File: src/rtl/pixel_stream_scanner.sv
// pixel_stream_scanner: raster coordinate scanner with latency-matched capture into a tagged ready/valid FIFO.
// Define SCAN_TINYVGA_PERMUTE_EN to reorder 6-bit pixels into TinyVGA pin order.
module pixel_stream_scanner #(
    parameter int H_ACTIVE   = 640,
    parameter int V_ACTIVE   = 480,
    parameter int XW         = 10,
    parameter int YW         = 10,
    parameter int PIX_W      = 6,
    parameter int RASTER_LAT = 1,
    parameter int FIFO_DEPTH = 8
) (
    input  logic             clk,
    input  logic             reset,
    input  logic             frame_req,
    output logic             scan_valid,
    output logic [XW-1:0]    scan_x,
    output logic [YW-1:0]    scan_y,
    input  logic [PIX_W-1:0] raster_rgb,
    output logic             out_valid,
    input  logic             out_ready,
    output logic [PIX_W-1:0] out_data,
    output logic             out_sof,
    output logic             out_eol,
    output logic             out_eof,
    output logic             busy,
    output logic             frame_done
);
    localparam int AW = $clog2(FIFO_DEPTH);
    localparam int CW = AW + 1;

    typedef enum logic [1:0] {IDLE, SCAN, DRAIN} state_t;

    state_t           state;
    logic [CW-1:0]    inflight, count;
    logic [AW-1:0]    rd_ptr, wr_ptr;
    logic [PIX_W+2:0] mem [FIFO_DEPTH];
    logic             issue, x_last, y_last, push, pop, done_now;
    logic [3:0]       iss_tag, cap_tag;
    logic [PIX_W-1:0] wr_rgb;

    assign x_last     = scan_x == XW'(H_ACTIVE - 1);
    assign y_last     = scan_y == YW'(V_ACTIVE - 1);
    // Credit: every issued pixel must already own a FIFO slot when it lands.
    assign issue      = state == SCAN && ({1'b0, inflight} + {1'b0, count} < (CW + 1)'(FIFO_DEPTH));
    assign scan_valid = issue;
    assign iss_tag    = {issue, scan_x == '0 && scan_y == '0, x_last, x_last && y_last};
    assign push       = cap_tag[3];
    assign out_valid  = count != '0;
    assign pop        = out_valid && out_ready;
    assign {out_data, out_sof, out_eol, out_eof} = out_valid ? mem[rd_ptr] : '0;
    assign busy       = state != IDLE;
    assign done_now   = state == DRAIN && inflight == '0 && count == CW'(pop);

    generate
        if (RASTER_LAT == 0) begin : g_no_pipe
            assign cap_tag = iss_tag;
        end else begin : g_pipe
            logic [3:0] pipe [RASTER_LAT];
            always_ff @(posedge clk) begin
                for (int i = 0; i < RASTER_LAT; i++)
                    pipe[i] <= reset ? 4'b0 : (i == 0 ? iss_tag : pipe[i == 0 ? 0 : i - 1]);
            end
            assign cap_tag = pipe[RASTER_LAT-1];
        end
`ifdef SCAN_TINYVGA_PERMUTE_EN
        if (PIX_W != 6) begin : g_bad_width
            $error("SCAN_TINYVGA_PERMUTE_EN requires PIX_W == 6");
            assign wr_rgb = raster_rgb;
        end else begin : g_permute
            assign wr_rgb = {raster_rgb[4], raster_rgb[2], raster_rgb[0],
                             raster_rgb[5], raster_rgb[3], raster_rgb[1]};
        end
`else
        assign wr_rgb = raster_rgb;
`endif
    endgenerate

    always_ff @(posedge clk)
        if (push) mem[wr_ptr] <= {wr_rgb, cap_tag[2:0]};

    always_ff @(posedge clk) begin
        if (reset) begin
            state      <= IDLE;
            scan_x     <= '0;
            scan_y     <= '0;
            inflight   <= '0;
            count      <= '0;
            rd_ptr     <= '0;
            wr_ptr     <= '0;
            frame_done <= 1'b0;
        end else begin
            frame_done <= done_now;
            inflight   <= inflight + CW'(issue) - CW'(push);
            count      <= count + CW'(push) - CW'(pop);
            wr_ptr     <= wr_ptr + AW'(push);
            rd_ptr     <= rd_ptr + AW'(pop);
            case (state)
                IDLE: if (frame_req) begin
                    state  <= SCAN;
                    scan_x <= '0;
                    scan_y <= '0;
                end
                SCAN: if (issue) begin
                    scan_x <= x_last ? '0 : scan_x + XW'(1);
                    scan_y <= x_last ? (y_last ? '0 : scan_y + YW'(1)) : scan_y;
                    if (x_last && y_last) state <= DRAIN;
                end
                DRAIN: if (done_now) state <= IDLE;
                default: state <= IDLE;
            endcase
        end
    end

    a_no_push_full: assert property (@(posedge clk) disable iff (reset) !(push && count == CW'(FIFO_DEPTH)));
endmodule
File: config.mk
export PLATFORM = ihp-sg13g2
export DESIGN_NAME = pixel_stream_scanner
export DESIGN_NICKNAME = d
export VERILOG_FILES = /design/src/rtl/pixel_stream_scanner.sv
export SDC_FILE = /design/constraint.sdc
export NUM_CORES = 1
export LEC_CHECK = 0
export ABC_AREA = 1
export BUFFER_PORTS_ARGS = -buffer_cell sg13g2_buf_2
export CORE_MARGIN = 35
export CORE_UTILIZATION = 40
export CTS_CLUSTER_DIAMETER = 200
export CTS_CLUSTER_SIZE = 7
export DETAILED_ROUTE_END_ITERATION = 8
export GPL_ROUTABILITY_DRIVEN = 0
export GPL_TIMING_DRIVEN = 0
export PLACE_DENSITY_LB_ADDON = 0.08
export SLEW_MARGIN = 20
export SYNTH_ARGS = -nofsm -noshare
export SYNTH_HDL_FRONTEND = slang
export SYNTH_SLANG_ARGS = --single-unit
File: constraint.sdc
create_clock -name clk -period 1.2 [get_ports clk]
set_input_delay 0.06 -clock clk [delete_from_list [all_inputs] [get_ports clk]]
set_output_delay 0.06 -clock clk [all_outputs]
set_load 0.02 [all_outputs]
==> results.yml, run 1 <==
clocking:
  cts_root_buf: "buf_8"
  clk_pin_slew_ns: 0.02
  clkLatencyLatePin_ns: 0.36
  cts_max_level: 5
  numClockSinks: 113
  cts_tree: "done"
  cts_buffers: 49
  cts_max_path_buffers: 3
worst_hold_path:
  hold_start: "raster_rgb[5]"
  hold_depth: 3
  hold_end: "mem[7][8]"
  min_path_type: "input pin to flop"
worst_setup_path:
  worstPathRequired_ns: 1.14
  critPathMaxStageDelay_ns: 0.19
  path_cells: "buf_8 -> inv_4 -> buf_8 -> buf_8 -> buf_16 -> buf_16 -> o21ai_1 -> o21ai_1 -> o21ai_1 -> a21oi_2 -> buf_8"
  rr_endpoint: "scan_y[8]"
  cpMostUsedCell: "buf_8"
  reg2reg_depth: 14
  critical_path.startpoint: "rd_ptr[2]"
  crit_path_start_kind: "flop"
  arrival_ns: 1.47
  r2r-start: "count[1]"
  worst-path-max-fanout: 8
  cp_slowest_cell: "dfrbpq_2"
  path_class: "flop to output port"
  critPathCaptureType: "output port"
  r2r_setup_slack_ns: -0.14
yosys:
  yosysTopAreaCell: "dfrbpq_1"
  ys_seq_area_share_pct: 53.06
  ys.warnings.count: 1
  synthCells: 676
  synth_area_mm2: 0.01043
  yosys-top-cells-area: "dfrbpq_1 (53%), o21ai_1 (9.5%), nand2_1 (7.9%)"
  syn_avg_cell_area_um2: 15.43
  synth_cell_type_count: 29
  yosysTopAreaCellShare_pct: 53.06
  yosys_register_bits: 113
outcome:
  violations: "max-fanout violations, negative setup slack"
  status: "finished with violations"
power:
  power_mw: 14.90
  power.leakage_nw: 754.8
  vdd_ir_drop_max_v: 0.01359
  powerDensity_mw_per_mm2: 1023
placement:
  place.port_buffers: 41
  place_hpwl_mm: 16.74
timing:
  hold_ws_ns: 0.02401
  fmax_mhz: 654.3
  drv_fanout: 1
  setup_tns_ns: -3.787
  hold_violations: 0
  clock_skew_ns: 0.004482
  slew_violations: 0
  setup_slack_ns: -0.3283
  setup_viol: 24
  final.period_utilization_pct: 127.4
  tightest_slew_ns: 0.3956
  relSlewSlack_pct: 84.22
  rsz0062_at_grt: "true"
  finalCriticalPeriod_ns: 1.528
grt:
  grt_pass1_vias: 5258
  overflow: 0
  grt_max_degree: 17
  antenna_found_initial: 0
  grt.total_usage_pct: 5.433
  grt_pass1_wl_mm: 34.39
finish:
  n_fill_cell: 1384
  postLayoutCoreUtil_pct: 58.25
  fin_nets: 956
  layout_commonest_cell: "tiehi"
  antenna_cells: 0
  drive_gt1_share_pct: 26.17
  layout_common_cells: "tiehi (113), o21ai_1 (109), dfrbpq_1 (102)"
  syn_to_final_growth_pct: 39.55
die:
  initial_core_util_pct: 41.74
  nWellTaps: 0
  die_area_mm2: 0.05359
  die_w_um: 231.5
  die_h_um: 231.5
  row_count: 41
  core_region_area_mm2: 0.02500
  io-pin-count: 43
route:
  drc_errors: 0
  ant_nets: 0
  wl_metal4_um: 554
  wl_per_cell_um: 23.41
  num_vias: 5101
  drt-vias-per-instance: 5.319
  drt_iter0_drc: 195
  routedLengthmetal2_mm: 11.83
  totalWireLength_mm: 22.45
  dr_wl_metal3_mm: 10.07
  firstDrtPassIters: 4
run:
  cap_viol_max_count: 0
worst max-delay path: cells and delay by family (launching register included):
family | cells | cell delay [ns]
buffers and inverters | 7 | 0.49
AO/OA/AOI/OAI | 4 | 0.43
flip-flops | 1 | 0.19
final cells by class:
class	instances	area, um^2	area share [%]
clock inverters	15	81.65	0.5608
repair buffers	110	1442	9.908
tie cells	113	820.1	5.633
clock buffers	49	1504	10.33
multi-input cells	463	4333	29.76
flip-flops and latches	113	5556	38.16
plain buffers	36	455.4	3.128
inverters	60	366.5	2.517
flip-flops by register name, indices dropped and copies added (netlist names):
name	cells
frame_done	1
g_pipe.pipe	4
inflight	4
state	2
count	4
wr_ptr	3
scan_x	10
scan_y	10
rd_ptr	3
mem	72
repair_timing:
item	4_1_cts	5_1_grt
hold buffers	2	0
gates resized for setup	101	65
setup buffers	15	17
pin swaps	21	19
setup endpoints to repair	96	91
hold endpoints to repair	5	0
how the worst max path moves through the flow:
stage | to | cells after the start | slack, ns
2_1_floorplan | scan_y[5] | 10 | 0.02
3_3_place_gp | out_eof | 6 | -0.12
3_5_place_dp | out_eof | 12 | -0.53
4_1_cts | out_eof | 11 | -0.35
5_1_grt | out_eof | 11 | -0.41
6_report | out_eof | 11 | -0.33
where the power goes:
part	total (mW)	switching, mW	internal, mW
Clock	5.53	1.55	3.98
Combinational	3.50	1.83	1.67
Sequential	5.87	0.213	5.66
logic make-up after synthesis:
group | Yosys count | share of synthesized area (%)
AO/OA/AOI/OAI | 173 | 15.41
XOR/XNOR | 13 | 1.809
buffers and inverters | 99 | 7.148
flip-flops | 113 | 53.06
multiplexers | 9 | 1.565
other | 1 | 0.06957
AND/OR/NAND/NOR | 268 | 20.94
per-layer routing:
metal	share of wire, %	global-route usage (%)
Metal2	53	12.97
Metal3	45	9.046
Metal4	2.5	0.1024
Metal5	0	0
stage by stage:
stage,setup WS [ns],area (um^2),instances
finish,-0.3283,14560,959
global route,-0.4087,14560,959
CTS,-0.3464,14130,943
detailed placement,-0.5344,11870,864
global placement,-0.1210,11620,829
floorplan,0.02317,11250,788
Yosys cell counts:
cell type and n:
nand2_1 114, dfrbpq_1 113, o21ai_1 109, nor2_1 60, inv_1 56, a21oi_1 51, buf_2 22, nor3_1 18
nand2b_1 17, nand3_1 17, buf_1 12, nand2_2 11, nor2b_1 10, xnor2_1 10, a22oi_1 9, mux2_1 9
nor2_2 6, buf_8 5, a21oi_2 4, nand4_1 4, and2_1 3, nor4_1 3, xor2_1 3, inv_2 2
inv_4 2, nor2b_2 2, nor3_2 2, and3_1 1, tiehi 1
Power figures use the tool's default switching activity.
==> run 2, diff against run 1 <==
ABC_AREA = default   (was 1)
TNS_END_PERCENT = 20   (was default)
==> results.yml, run 2 <==
outcome:
  status: "finished with violations"
  violations: "max-fanout violations, negative setup slack"
finish:
  antenna_cells: 0
  layout_common_cells: "tiehi (113), dfrbpq_1 (101), mux2_1 (79)"
  n_fill_cell: 1375
  syn_to_final_growth_pct: 39.59
  fin_nets: 794
  multi_input_area_mm2: 0.004572
  largest-register: "mem"
  layout_commonest_cell: "tiehi"
  reg_top3: "mem x72, scan_x x10, scan_y x10"
  final_cells: 797
  drive_gt1_share_pct: 22.33
  regArea_mm2: 0.005558
  largest_reg_flops: 72
route:
  drt_iter0_drc: 198
  totalWireLength_mm: 23.02
  drt-vias-per-instance: 5.784
  ant_nets: 0
  drc_errors: 0
  num_vias: 4610
  firstDrtPassIters: 4
  wl_per_cell_um: 28.88
yosys:
  synth_cell_type_count: 33
  yosys_register_bits: 113
  yosysTopAreaCellShare_pct: 52.82
  yosysTopAreaCell: "dfrbpq_1"
  ys.warnings.count: 1
  synthCells: 517
  yosys-top-cells-area: "dfrbpq_1 (53%), mux2_1 (14%), mux4_1 (6.5%)"
  syn_avg_cell_area_um2: 20.27
  synth_area_mm2: 0.01048
  ys_seq_area_share_pct: 52.82
  synth_common_cells: "dfrbpq_1 (113), mux2_1 (79), nor2_1 (38)"
  synthFlopType: "dfrbpq_1"
  yosysMostFrequentCell: "dfrbpq_1"
worst_setup_path:
  rr_endpoint: "scan_y[2]"
  worstPathRequired_ns: 1.14
  path_class: "flop to output port"
  r2r-start: "count[2]"
  r2r_setup_slack_ns: -0.07
  arrival_ns: 1.28
  worst-path-max-fanout: 8
  critPathCaptureType: "output port"
  crit_path_start_kind: "flop"
  reg2reg_depth: 7
grt:
  antenna_found_initial: 0
  grt.total_usage_pct: 5.671
  grt_pass1_wl_mm: 34.52
  grt_max_degree: 17
  overflow: 0
  grt_pass1_vias: 4792
timing:
  clock_skew_ns: 0.008317
  hold_ws_ns: 0.3064
  setup_tns_ns: -1.785
  tightest_slew_ns: 0.2576
  drv_fanout: 1
  slew_violations: 0
  relSlewSlack_pct: 89.73
  setup_viol: 26
  fmax_mhz: 745.8
  hold_violations: 0
  setup_slack_ns: -0.1409
  rsz0062_at_grt: "true"
  finalCriticalPeriod_ns: 1.341
  final.period_utilization_pct: 111.7
clocking:
  cts_buffers: 49
  cts_root_buf: "buf_8"
  clk_pin_slew_ns: 0.02
  cts_max_path_buffers: 3
  numClockSinks: 113
  clkLatencyLatePin_ns: 0.37
  cts_tree: "done"
  cts_max_level: 5
worst_hold_path:
  hold_depth: 4
  min_path_type: "input pin to flop"
  hold_start: "reset"
  hold_end: "g_pipe.pipe[0][0]"
placement:
  placedCellCount: 691
  place.port_buffers: 36
  place_hpwl_mm: 16.13
die:
  initial_core_util_pct: 40.81
  die_area_mm2: 0.05376
  die_h_um: 231.9
  core_region_area_mm2: 0.02568
  nWellTaps: 0
  die_w_um: 231.9
  io-pin-count: 43
  row_count: 42
run:
  cap_viol_max_count: 0
power:
  vdd_ir_drop_max_v: 0.01144
  power_mw: 13.92
  powerDensity_mw_per_mm2: 951.3
  power.leakage_nw: 800.5
==> run 2: cells by family after synthesis <==
| family | synth area share (%) |
|---|---|
| muxes | 20.22 |
| AOI/OAI and AO/OA | 5.972 |
| xor gates and xnor gates | 1.385 |
| and+or+nand+nor | 14.58 |
| buffers and inverters | 4.952 |
| other | 0.06925 |
| DFF | 52.82 |
==> run 2: final cells by class <==
class,instances,area share (%)
Buffer,39,2.729
Clock buffer,49,10.28
Clock inverter,15,0.5581
Inverter,17,0.7441
Multi-Input combinational cell,336,31.25
Sequential cell,113,37.99
Tie cell,113,5.606
Timing Repair Buffer,115,10.84
==> run 2: worst max-delay path, cell delays in order (launching register included) <==
cell and delay (ns):
dfrbpq_2 0.20, buf_16 0.08, buf_16 0.07, buf_16 0.08
mux4_1 0.21, nand2_2 0.06, a21oi_2 0.10, buf_8 0.10
==> run 2: worst max-delay path by stage <==
stage          cells after the start  startpoint           to  slack (ns)
3_3_place_gp                       6   rd_ptr[2]  out_data[4]       -0.22
5_1_grt                            7   rd_ptr[2]  out_data[4]       -0.21
3_5_place_dp                       8   rd_ptr[2]  out_data[4]       -0.81
6_report                           7   rd_ptr[2]  out_data[4]       -0.14
2_1_floorplan                      8    state[0]    scan_x[9]       -0.03
4_1_cts                            8   rd_ptr[2]  out_data[4]       -0.23
==> run 2: per-stage QoR <==
step	cell area, um^2	setup WS, ns	util, %
2_1_floorplan	11350	-0.03390	-
3_3_place_gp	11670	-0.2168	45.46
3_5_place_dp	11860	-0.8096	46.19
4_1_cts	14340	-0.2254	55.86
5_1_grt	14630	-0.2102	56.97
6_report	14630	-0.1409	56.97
==> run 2: what timing repair did <==
action                                  in CTS  in global routing
endpoints found under the hold margin       52                  0
endpoints found under the setup margin     106                102
setup buffers                               25                 20
hold buffers                                 9                  0
pin swaps                                   20                 15
gates resized for setup                     88                 53
==> run 2: report_power, final <==
group | internal, mW | total (mW) | switching, mW
clock network | 3.98 | 5.56 | 1.58
registers | 5.69 | 5.88 | 0.184
logic | 1.34 | 2.48 | 1.14
==> run 2: metal layers <==
metal / wire length, um / part of all wire (%) / global-route usage [%] / vias to the layer above
Metal3: 10020 / 44 / 9.018 / 89
Metal4: 634 / 2.8 / 0.1027 / 0
Metal2: 12370 / 54 / 14.05 / 2131
Metal5: 0 / 0 / 0 / -
Metal1: - / - / - / 2390
==> run 3, diff against run 2 <==
CORE_MARGIN = 20   (was 35)
==> results.yml, run 3 (synthesized netlist as in run 2, its figures left out) <==
die:
  initial_core_util_pct: 40.93
  die_w_um: 201.9
  row_count: 42
  nWellTaps: 0
  io-pin-count: 43
  die_h_um: 201.9
  die_area_mm2: 0.04075
  core_region_area_mm2: 0.02560
route:
  firstDrtPassIters: 5
  num_vias: 4517
  ant_nets: 0
  totalWireLength_mm: 22.03
  drc_errors: 0
  routedLengthmetal2_mm: 12.16
  wl_per_cell_um: 27.37
  wl_metal4_um: 583
  dr_wl_metal3_mm: 9.288
  drt-vias-per-instance: 5.611
  drt_iter0_drc: 200
timing:
  fmax_mhz: 754.9
  tightest_slew_ns: 0.2562
  drv_fanout: 1
  relSlewSlack_pct: 89.78
  final.period_utilization_pct: 110.4
  setup_slack_ns: -0.1247
  setup_viol: 30
  clock_skew_ns: 0.007109
  rsz0062_at_grt: "true"
  finalCriticalPeriod_ns: 1.325
  slew_violations: 0
  hold_violations: 0
worst_hold_path:
  hold_depth: 1
  hold_end: "mem[0][0]"
  min_path_type: "flop to flop"
  hold_start: "mem[0][0]"
worst_setup_path:
  r2r_setup_slack_ns: -0.09
  arrival_ns: 1.26
  worst-path-max-fanout: 8
  worstPathRequired_ns: 1.14
  r2r-start: "count[1]"
  reg2reg_depth: 8
  rr_endpoint: "scan_x[9]"
  path_class: "flop to output port"
  crit_path_start_kind: "flop"
  critPathCaptureType: "output port"
power:
  p_comb_share_pct: 17.8
  p_int_mw: 11.01
  power.switching_mw: 2.857
  pwr-share-clk_pct: 40.0
  powerDensity_mw_per_mm2: 942.6
  p_sw_share_pct: 20.59
  p_seq_share_pct: 42.2
  power.leakage_nw: 792.7
  vdd_ir_drop_max_v: 0.01527
  power_mw: 13.87
clocking:
  cts_max_level: 5
  cts_root_buf: "buf_8"
  numClockSinks: 113
  cts_tree: "done"
  clkLatencyLatePin_ns: 0.37
  clk_pin_slew_ns: 0.02
  cts_buffers: 49
  cts_max_path_buffers: 3
outcome:
  violations: "max-fanout violations, negative setup slack"
  status: "finished with violations"
placement:
  place.port_buffers: 36
  place_hpwl_mm: 15.15
  postPlaceCellArea_mm2: 0.01186
finish:
  largest_reg_flops: 72
  fin_area_mm2: 0.01471
  reg_top3: "mem x72, scan_x x10, scan_y x10"
  fin_nets: 802
  syn_to_final_growth_pct: 40.41
  largest-register: "mem"
  layout_commonest_cell: "tiehi"
  layout_common_cells: "tiehi (113), dfrbpq_1 (100), mux2_1 (79)"
  regArea_mm2: 0.005559
  n_fill_cell: 1350
  multi_input_area_mm2: 0.004576
  drive_gt1_share_pct: 22.73
  antenna_cells: 0
grt:
  grt_max_degree: 17
  grt.total_usage_pct: 7.294
  antenna_found_initial: 0
  grt_pass1_vias: 4829
  grt_pass1_wl_mm: 33.57
  overflow: 0
run:
  cap_viol_max_count: 0
==> run 3: power groups by stage <==
stage	registers, mW	clock network, mW	logic [mW]
after floorplan	5.84	0	1.24
after global routing	5.89	5.83	2.67
final	5.85	5.54	2.47
after detailed placement	5.88	0	1.76
after CTS	5.85	5.62	2.35
after global placement	5.87	0	1.67
==> run 3: metal layers <==
layer	share of wire, %	global-route usage [%]	vias to the layer above
Metal4	2.6	0.1076	0
Metal5	0	0	-
Metal3	42	11.48	76
Metal2	55	18.37	2038
Metal1	-	-	2403
==> run 3: worst max path at each step <==
stage	start	to	slack (ns)	cells after the start
floorplan	state[0]	scan_x[9]	-0.03	8
detailed placement	rd_ptr[2]	out_eol	-0.80	8
finish	rd_ptr[2]	out_sof	-0.12	7
CTS	rd_ptr[2]	out_eol	-0.20	8
global placement	state[1]	scan_x[1]	-0.22	8
global route	rd_ptr[2]	out_sof	-0.22	7
==> run 3: final cells by class <==
| cell class | instances | area share (%) |
|---|---|---|
| inverters | 17 | 0.7398 |
| plain buffers | 42 | 2.947 |
| clock buffers | 49 | 10.22 |
| flip-flops and latches | 113 | 37.78 |
| multi-input cells | 336 | 31.10 |
| repair buffers | 120 | 11.09 |
| tie cells | 113 | 5.573 |
| clock inverters | 15 | 0.5549 |
==> run 3: timing repair <==
item | 4_1_cts | 5_1_grt
setup buffers | 37 | 14
setup endpoints to repair | 105 | 81
pin swaps | 31 | 19
gates resized for setup | 102 | 39
hold endpoints to repair | 53 | 0
hold buffers | 9 | 0
==> run 3: through the flow <==
step	setup WS, ns	hold slack, ns	utilization [%]	instances	TNS, ns
floorplan	-0.03390	0.2226	-	629	-0.08494
global placement	-0.2201	0.3074	45.59	665	-9.926
detailed placement	-0.8017	0.3082	46.33	691	-30.15
CTS	-0.2040	0.3063	56.48	795	-2.745
global route	-0.2186	0.3230	57.47	805	-4.234
finish	-0.1247	0.3140	57.47	805	-1.480
==> run 3: critical path, stage by stage, from the launching register on <==
cell and delay, ns:
dfrbpq_2 0.20, buf_16 0.08, buf_16 0.07, buf_16 0.08
mux4_1 0.21, nand2_2 0.06, a21oi_2 0.10, buf_8 0.10
